**config.mk**
```make
export PLATFORM = asap7
export DESIGN_NAME = countdown_timer_flat
export DESIGN_NICKNAME = d
export VERILOG_FILES = /design/src/rtl/countdown_timer_if.sv /design/src/rtl/countdown_timer.sv /design/src/flat_wrapper.sv
export SDC_FILE = /design/constraint.sdc
export NUM_CORES = 1
export LEC_CHECK = 0
export BUFFER_PORTS_ARGS = -buffer_cell BUFx2_ASAP7_75t_R
export CAP_MARGIN = 20
export CORE_ASPECT_RATIO = 0.8
export CORE_MARGIN = 1.5
export CORE_UTILIZATION = 40
export CORNER = BC
export CTS_CLUSTER_SIZE = 12
export DETAILED_ROUTE_END_ITERATION = 10
export PLACE_DENSITY_LB_ADDON = 0.15
export SYNTH_ARGS = -nofsm -noshare
export SYNTH_HDL_FRONTEND = slang
export SYNTH_SLANG_ARGS = --single-unit
```
**constraint.sdc**
```tcl
# times in ps, capacitances in fF
create_clock -name clk -period 160 [get_ports clk]
set_input_delay 32 -clock clk [delete_from_list [all_inputs] [get_ports clk]]
set_output_delay 32 -clock clk [all_outputs]
set_load 2 [all_outputs]
```
**src/rtl/countdown_timer_if.sv**
```systemverilog
// Control/status bundle for countdown_timer: the master drives commands and
// load_val, and the slave (the timer) returns count, busy and done.
interface countdown_timer_if #(
  parameter int unsigned N = 4
);
  logic         start;
  logic         pause;
  logic         abort;
  logic         reload_en;
  logic [N-1:0] load_val;
  logic [N-1:0] count;
  logic         busy;
  logic         done;

  modport master (
    output start, pause, abort, reload_en, load_val,
    input  count, busy, done
  );

  modport slave (
    input  start, pause, abort, reload_en, load_val,
    output count, busy, done
  );
endinterface

```
**src/rtl/countdown_timer.sv**
```systemverilog
// Programmable N-bit down-counting timer with pause, abort, restart and
// optional auto-reload; done pulses for one cycle on expiry.
module countdown_timer #(
  parameter int unsigned N = 4
) (
  input logic              clk,
  input logic              nrst,
  countdown_timer_if.slave bus
);

  typedef enum logic {
    IDLE = 1'b0,
    RUN  = 1'b1
  } state_t;

  state_t       state;
  logic [N-1:0] count_q;
  logic [N-1:0] reload_q;
  logic         busy_q;
  logic         done_q;

  // Priority per edge: abort > start > pause > decrement.
  always_ff @(posedge clk or negedge nrst) begin
    if (!nrst) begin
      state    <= IDLE;
      count_q  <= N'(0);
      reload_q <= N'(0);
      busy_q   <= 1'b0;
      done_q   <= 1'b0;
    end else begin
      done_q <= 1'b0;
      if (bus.abort) begin
        state   <= IDLE;
        count_q <= N'(0);
        busy_q  <= 1'b0;
      end else if (bus.start) begin
        count_q  <= bus.load_val;
        reload_q <= bus.load_val;
        if (bus.load_val != N'(0)) begin
          state  <= RUN;
          busy_q <= 1'b1;
        end else begin
          // Zero-length timer expires immediately and never enters RUN.
          state  <= IDLE;
          busy_q <= 1'b0;
          done_q <= 1'b1;
        end
      end else if (state == RUN && !bus.pause) begin
        if (count_q > N'(1)) begin
          count_q <= count_q - N'(1);
        end else begin
          done_q <= (count_q == N'(1));
          if (bus.reload_en && count_q == N'(1)) begin
            count_q <= reload_q;
          end else begin
            state   <= IDLE;
            count_q <= N'(0);
            busy_q  <= 1'b0;
          end
        end
      end
    end
  end

  assign bus.count = count_q;
  assign bus.busy  = busy_q;
  assign bus.done  = done_q;

endmodule

```
**src/flat_wrapper.sv**
```systemverilog
// flat-port wrapper written by rule: the top's interface ports become plain ports
module countdown_timer_flat 
#(
  parameter int unsigned N = 4
)
  (clk, nrst, bus_start, bus_pause, bus_abort, bus_reload_en, bus_load_val, bus_count, bus_busy, bus_done);
  countdown_timer_if #(.N(N)) bus_i ();
  input logic clk;
  input logic nrst;
  input wire logic [$bits(bus_i.start)-1:0] bus_start;
  input wire logic [$bits(bus_i.pause)-1:0] bus_pause;
  input wire logic [$bits(bus_i.abort)-1:0] bus_abort;
  input wire logic [$bits(bus_i.reload_en)-1:0] bus_reload_en;
  input wire logic [$bits(bus_i.load_val)-1:0] bus_load_val;
  output wire logic [$bits(bus_i.count)-1:0] bus_count;
  output wire logic [$bits(bus_i.busy)-1:0] bus_busy;
  output wire logic [$bits(bus_i.done)-1:0] bus_done;
  assign bus_i.start = bus_start;
  assign bus_i.pause = bus_pause;
  assign bus_i.abort = bus_abort;
  assign bus_i.reload_en = bus_reload_en;
  assign bus_i.load_val = bus_load_val;
  assign bus_count = bus_i.count;
  assign bus_busy = bus_i.busy;
  assign bus_done = bus_i.done;
  countdown_timer #(.N(N)) u_core (.clk(clk), .nrst(nrst), .bus(bus_i));
endmodule
```
==> impl_summary.log, run 1 <==
INFO  metric numClockSinks = 10
INFO  metric layout.cells.non_filler = 131
INFO  metric netlist_instances = 71
INFO  metric power_per_cell_area = 21330 nW/um2
INFO  metric drcViolationCount = 0
INFO  metric final_count_of_pins_violating_max_slew = 0
INFO  metric cts_post_setup_buffers_inserted = 0
INFO  metric h-tree-depth = 1
INFO  metric worst-setup-path-type = flip-flop to flip-flop
INFO  metric cts_buffers = 3
INFO  metric avgViaCountPerCell = 5.550
INFO  metric area_growth_syn_to_layout = 30.35%
INFO  metric max-cap-violations = 0
INFO  metric timing.critical_path.to_type = flip-flop
INFO  metric synth.ff_latch_count = 10
INFO  metric final_antenna_net_count = 0
INFO  metric io_pins = 16
INFO  metric postCtsResizedCells = 0
INFO  metric multi_input_logic_area = 4.534 um2
INFO  metric wirelength = 188 um
INFO  metric worstSkewPairLatency = 29 ps
INFO  metric wirelength_m2 = 73 um
INFO  metric route.vias.total = 727
INFO  metric cp_data_required_time = 175 ps
INFO  metric via_count_of_the_first_global_routing_pass = 678
INFO  metric achievable-frequency = 6.426 GHz
INFO  metric grt_max_degree = 11
INFO  metric synthDistinctLibCells = 27
INFO  metric globalplace.congestion = 0.4738
INFO  metric m4_length = 18 um
INFO  metric detailroute.wirelength.m3 = 82 um
INFO  metric grt_setup_unrepaired = no
INFO  metric wire_per_inst = 1.435 um
INFO  metric p_leak = 5.823 nW
INFO  metric max-vdd-ir-drop = 6.726 mV
INFO  metric critPathMaxFanout = 5
INFO  metric buffer_ports.inserted = 15
INFO  metric syn_area_per_cell = 0.1312 um2
INFO  metric dp_hpwl = 158.8 um
INFO  metric path_clk_slew = 15 ps
INFO  metric synth_area = 9.317 um2
INFO  metric timing.reg2reg.setup_slack = 4 ps
INFO  metric core.rowCount = 15
INFO  metric worst_clock_skew = 1.927 ps
INFO  metric initial_utilization = 43.03%
INFO  metric timing.final.setup_violations = 0
INFO  metric die_height = 7.316 um
INFO  metric first_pass_grt_wire_length = 295 um
INFO  metric cts_max_path_buffers = 2
INFO  metric firstDrtPassIters = 2
INFO  metric synth-main-ff-cell = DFFASRHQNx1_ASAP7_75t_R
INFO  metric globalRouteTotalUtil = 3.994%
INFO  metric globalRouteOverflowTotal = 0
INFO  metric design.die.area = 61.42 um2
INFO  metric placed_cells_incl_taps = 126
INFO  metric worst_relative_slew_slack = 86.33%
INFO  metric worstHoldPathType = primary input to async pin
INFO  metric worstSetupStartpointType = flip-flop
INFO  metric synth_seq_area_share = 40.69%
INFO  metric time_the_final_worst_path_needs_with_i_o_delays_and_setup = 155.6 ps
INFO  metric outcome = finished, final reports clean
INFO  metric period_share = 97.25%
INFO  metric hold_buffers = 0
INFO  metric final_common_cell = BUFx2_ASAP7_75t_R
INFO  metric timing_worst_slew_pin_value = 43.74 ps
INFO  metric tritoncts = built
INFO  metric postLayoutCoreUtil = 56.09%
INFO  metric finalHoldViolations = 0
INFO  metric share_of_synthesized_flip_flops_with_an_asynchronous_set_or_reset = 100.0%
INFO  metric drive_above_1_share = 38.61%
INFO  metric layout.nets = 112
INFO  metric antenna-diode-count = 0
INFO  metric placeableCoreArea = 21.65 um2
INFO  metric dieWidth = 8.395 um
INFO  metric fillCellCount = 131
INFO  metric mostFrequentLayoutCells = BUFx2_ASAP7_75t_R, INVx1_ASAP7_75t_R, DFFASRHQNx1_ASAP7_75t_R, TIEHIx1_ASAP7_75t_R, AO21x1_ASAP7_75t_R
INFO  metric ys.warnings.count = 1
INFO  metric detailedRoute.firstIterationViolations = 26
INFO  metric final.setup.tns = 0 ps
INFO  metric ctsRootBufferMaster = BUFx2_ASAP7_75t_R
INFO  metric crit_arrival = 171 ps
INFO  metric regArea = 3.791 um2
[logic make-up after synthesis]
family / Yosys count / synth area share [%]
flops: 10 / 40.69
other cells: 1 / 0.4695
xor+xnor: 1 / 1.721
compound gates: 17 / 20.66
simple gates: 26 / 26.29
buf+inv: 16 / 10.17
[layer usage]
| layer | track usage (%) | share of wire (%) |
|---|---|---|
| M4 | 2.742 | 9.6 |
| M6 | 0 | 0 |
| M2 | 7.748 | 39 |
| M7 | 0 | 0 |
| M5 | 1.631 | 6.9 |
| M3 | 7.541 | 44 |
[area by class of cell]
| cell class | instances | share of cell area, % |
|---|---|---|
| Tie cell | 10 | 3.601 |
| Tap cell | 30 | 7.203 |
| Inverter | 13 | 4.802 |
| Sequential cell | 10 | 31.21 |
| Timing Repair Buffer | 20 | 12.61 |
| Clock buffer | 4 | 3.241 |
| Multi-Input combinational cell | 44 | 37.34 |
[worst max-delay path, cell delays in order (launching register included)]
cell and delay, ps:
DFFASRHQNx1_ASAP7_75t_R 56, NAND3x1_ASAP7_75t_R 17, OR4x1_ASAP7_75t_R 32, OA211x2_ASAP7_75t_R 25
AOI22x1_ASAP7_75t_R 10
[power by group]
group	switching [W]	internal, W
sequential	0.0000105	0.0000827
combinational	0.0000394	0.0000405
clock	0.0000331	0.0000530
total	0.0000829	0.000176
[flip-flops by register name, indices dropped and copies added, names as in the netlist]
name	cells
u_core.reload_q	4
u_core.bus.busy	1
u_core.bus.done	1
u_core.bus.count	4
[Yosys cell counts, types with 2 or more instances]
library cell             number  area share (%)
OR4x1_ASAP7_75t_R             2             2.2
OR3x1_ASAP7_75t_R             3             2.8
OAI21x1_ASAP7_75t_R           2             2.5
OR2x2_ASAP7_75t_R             3             2.8
OA211x2_ASAP7_75t_R           3             3.8
NOR2x1_ASAP7_75t_R            5             4.7
AND2x2_ASAP7_75t_R            4             3.8
DFFASRHQNx1_ASAP7_75t_R      10              41
INVx1_ASAP7_75t_R            12             5.6
AND3x1_ASAP7_75t_R            3             2.8
AO21x1_ASAP7_75t_R            6             5.6
BUFx6f_ASAP7_75t_R            2             3.1
NAND2x1_ASAP7_75t_R           2             1.9
[path summary, 6_finish.rpt]
path / depth (start not counted) / to / from
worst max-delay path: 4 / u_core.bus.count[2] / u_core.bus.count[1]
worst min-delay path: 1 / u_core.reload_q[1] / nrst
worst max register to register: 4 / u_core.bus.count[2] / u_core.bus.count[1]
worst min register to register: 1 / u_core.reload_q[2] / u_core.reload_q[2]
max in group asynchronous: 1 / u_core.bus.count[3] / nrst
min in group clk: 2 / u_core.reload_q[1] / bus_load_val[1]
[through the flow]
stage | power, W | hold slack, ps | area [um2] | setup WS (ps)
floorplan | 0.0001515 | 15.10 | 9.710 | 6.336
global placement | 0.0001729 | 36.79 | 11.66 | 8.159
detailed placement | 0.0001731 | 36.76 | 11.66 | 6.409
CTS | 0.0002588 | 0.9447 | 12.06 | 3.183
global route | 0.0002660 | 0.8777 | 12.15 | 0.2967
finish | 0.0002591 | 0.4638 | 12.15 | 4.393
Note: power is estimated with default switching activity, not from simulation.
==> inputs of run 2 (changes only) <==
--- a/config.mk
+++ b/config.mk
@@ -5,6 +5,7 @@
 export SDC_FILE = /design/constraint.sdc
 export NUM_CORES = 1
 export LEC_CHECK = 0
+export ABC_AREA = 1
 export BUFFER_PORTS_ARGS = -buffer_cell BUFx2_ASAP7_75t_R
 export CAP_MARGIN = 20
 export CORE_ASPECT_RATIO = 0.8
@@ -13,7 +14,7 @@
 export CORNER = BC
 export CTS_CLUSTER_SIZE = 12
 export DETAILED_ROUTE_END_ITERATION = 10
-export PLACE_DENSITY_LB_ADDON = 0.15
+export PLACE_DENSITY = 0.66
 export SYNTH_ARGS = -nofsm -noshare
 export SYNTH_HDL_FRONTEND = slang
 export SYNTH_SLANG_ARGS = --single-unit
==> impl_summary.log, run 2 <==
INFO  metric dp_hpwl = 162 um (+2.0%)
INFO  metric wire_per_inst = 1.315 um (-8.4%)
INFO  metric time_the_final_worst_path_needs_with_i_o_delays_and_setup = 152.7 ps (-2.912 ps)
INFO  metric hold_buffers = 0 (unchanged)
INFO  metric max-vdd-ir-drop = 6.087 mV (-9.5%)
INFO  metric timing.final.setup_violations = 0 (unchanged)
INFO  metric via_count_of_the_first_global_routing_pass = 739 (+9.0%)
INFO  metric dieWidth = 8.679 um (+3.4%)
INFO  metric post_synth_top_area_share = 36.72% (-4.0 points)
INFO  metric drcViolationCount = 0 (unchanged)
INFO  metric worstSetupStartpointType = flip-flop
INFO  metric regArea = 3.791 um2 (unchanged)
INFO  metric final_antenna_net_count = 0 (unchanged)
INFO  metric postCtsResizedCells = 0 (unchanged)
INFO  metric cts_post_setup_buffers_inserted = 0 (unchanged)
INFO  metric critical_path.cell_chain = INVx5 > BUFx2
INFO  metric outcome = finished, final reports clean
INFO  metric worst-setup-path-type = flip-flop to output port
INFO  metric io_pins = 16 (unchanged)
INFO  metric detailedRoute.firstIterationViolations = 1 (-96%)
INFO  metric synth-main-ff-cell = DFFASRHQNx1_ASAP7_75t_R
INFO  metric tritoncts = built
INFO  metric fillCellCount = 143 (+9.2%)
INFO  metric worst_path_largest_cell_delay = 61 ps (+6 ps)
INFO  metric cp_data_required_time = 128 ps (-47 ps)
INFO  metric numClockSinks = 10 (unchanged)
INFO  metric grt_setup_unrepaired = no
INFO  metric timing.critical_path.to_type = output port
INFO  metric netlist_instances = 81 (+14%)
INFO  metric core.rowCount = 16 (+1)
INFO  metric multi_input_logic_area = 5.540 um2 (+22%)
INFO  metric power_per_cell_area = 20900 nW/um2 (-2.0%)
INFO  metric max-cap-violations = 0 (unchanged)
INFO  metric final_count_of_pins_violating_max_slew = 0 (unchanged)
INFO  metric initial_utilization = 42.55% (-0.48 points)
INFO  metric drive_above_1_share = 34.23% (-4.4 points)
INFO  metric path_clk_slew = 15 ps (about the same)
INFO  metric postLayoutCoreUtil = 54.87% (-1.2 points)
INFO  metric syn_area_per_cell = 0.1274 um2 (-2.9%)
INFO  metric buffer_ports.inserted = 15 (unchanged)
INFO  metric preCtsSetupSlack = 16.94 ps (+10.53 ps)
INFO  metric firstDrtPassIters = 2 (unchanged)
INFO  metric area_growth_syn_to_layout = 28.95%
INFO  metric worst_hold_slack = 0.3744 ps (-0.08937 ps)
INFO  metric synth.ff_latch_count = 10 (unchanged)
INFO  metric worstHoldPathType = primary input to async pin
INFO  metric cts_buffers = 3 (unchanged)
INFO  metric worst_clock_skew = 1.511 ps (-0.4155 ps)
INFO  metric ctsRootBufferMaster = BUFx2_ASAP7_75t_R
INFO  metric final_common_cell = BUFx2_ASAP7_75t_R
INFO  metric timing_worst_slew_pin_value = 51.03 ps (+7.287 ps)
INFO  metric yosys.area.top_type = DFFASRHQNx1_ASAP7_75t_R
INFO  metric share_of_synthesized_flip_flops_with_an_asynchronous_set_or_reset = 100.0% (unchanged)
INFO  metric globalplace.congestion = 0.4700 (-0.80%)
INFO  metric worstSkewPairLatency = 29 ps (about the same)
INFO  metric p_leak = 6.450 nW (+11%)
INFO  metric synth_seq_area_share = 36.72% (-4.0 points)
INFO  metric fin_ws = 7.305 ps (+2.912 ps)
INFO  metric crit_arrival = 121 ps (-50 ps)
INFO  metric mostFrequentLayoutCells = BUFx2_ASAP7_75t_R, INVx1_ASAP7_75t_R, DFFASRHQNx1_ASAP7_75t_R, TIEHIx1_ASAP7_75t_R, NAND2x1_ASAP7_75t_R
INFO  metric die_height = 7.543 um (+3.1%)
INFO  metric wirelength = 188 um (unchanged)
INFO  metric globalRouteOverflowTotal = 0 (unchanged)
INFO  metric period_share = 95.43% (-1.8 points)
INFO  metric layout.nets = 122 (+8.9%)
INFO  metric cts_max_path_buffers = 2 (unchanged)
INFO  metric crit_slowest_cell = DFFASRHQNx1_ASAP7_75t_R
INFO  metric post-synth-top-count-cell = INVx1_ASAP7_75t_R
INFO  metric critPathMaxFanout = 4 (-1)
INFO  metric h-tree-depth = 1 (unchanged)
INFO  metric route.vias.total = 719 (-1.1%)
INFO  metric synthDistinctLibCells = 22 (-19%)
INFO  metric avgViaCountPerCell = 5.028 (-9.4%)
INFO  metric grt_max_degree = 11 (unchanged)
INFO  metric synth_common_cells = INVx1_ASAP7_75t_R, DFFASRHQNx1_ASAP7_75t_R, NAND2x1_ASAP7_75t_R, NOR2x1_ASAP7_75t_R
INFO  metric synth_area = 10.32 um2 (+11%)
INFO  metric finalHoldViolations = 0 (unchanged)
INFO  metric placeableCoreArea = 24.26 um2 (+12%)
INFO  metric final.setup.tns = 0 ps (unchanged)
INFO  metric worst_relative_slew_slack = 84.05% (-2.3 points)
INFO  metric ys.warnings.count = 1 (unchanged)
INFO  metric globalRouteTotalUtil = 3.811% (-0.18 points)
INFO  metric design.die.area = 65.47 um2 (+6.6%)
INFO  metric antenna-diode-count = 0 (unchanged)
INFO  metric first_pass_grt_wire_length = 316 um (+7.1%)
INFO  metric achievable-frequency = 6.549 GHz (+1.9%)
INFO  metric synth_top_cells_by_area = DFFASRHQNx1_ASAP7_75t_R, NAND2x1_ASAP7_75t_R, NOR2x1_ASAP7_75t_R, INVx1_ASAP7_75t_R, AOI21x1_ASAP7_75t_R
[run 2: stage by stage]
stage          area (um2)  total power, W  cells
2_1_floorplan       10.72       0.0001680     90
3_3_place_gp        12.74       0.0001888    137
3_5_place_dp        12.74       0.0001899    137
4_1_cts             13.14       0.0002758    141
5_1_grt             13.31       0.0002881    143
6_report            13.31       0.0002782    143
[run 2: path summary, 6_finish.rpt]
| kind | start | endpoint | slack [ps] | depth (start not counted) |
|---|---|---|---|---|
| setup reg to reg | u_core.bus.count[0] | u_core.bus.count[2] | 14 | 5 |
| min in group clk | bus_load_val[1] | u_core.reload_q[1] | 20 | 3 |
| hold reg to reg | u_core.reload_q[2] | u_core.reload_q[2] | 39 | 1 |
| hold / removal | nrst | u_core.reload_q[3] | 0.4 | 1 |
| max in group asynchronous | nrst | u_core.reload_q[2] | 148 | 1 |
| setup / recovery | u_core.bus.count[1] | bus_count[1] | 7 | 2 |
[run 2: layer usage]
layer  part of all wire, %  wire [um]  track usage [%]  up-vias
M5                     7.4         14            2.396        0
M1                       -          -                -      298
M3                      45         84            6.773       30
M6                       0          0                0        0
M2                      39         74            8.215      381
M7                       0          0                0        -
M4                     7.4         14            1.414       10
[run 2: final cells by class]
class                      count  area share [%]
inverter                      19           7.119
sequential                    10           28.48
clock buffer                   4           2.957
multi-input combinational     51           41.62
timing repair buffer          17           9.529
tap                           32           7.010
tie                           10           3.286
[run 2: kinds of logic (layout without fill, tap and decap cells)]
group,count (synthesis),after routing,synth area share [%]
flip-flops,10,10,36.72
AO/OA/AOI/OAI,15,15,16.81
other,1,10,0.4237
XOR/XNOR,2,2,3.107
AND/OR/NAND/NOR,34,34,33.76
buffers and inverters,19,40,9.181
[run 2: report_power, final]
part / switching (W) / internal (W) / leakage [nW] / total, W
Sequential: 0.0000108 / 0.0000831 / 1.11 / 0.0000939
Combinational: 0.0000554 / 0.0000421 / 5.05 / 0.0000975
Clock: 0.0000337 / 0.0000530 / 0.283 / 0.0000868
Total: 0.000100 / 0.000178 / 6.45 / 0.000278
[run 2: worst max-delay path, delay by kind of cell (launching register included)]
kind | cells | cell delay (ps)
DFF | 1 | 61
buffers and inverters | 2 | 29
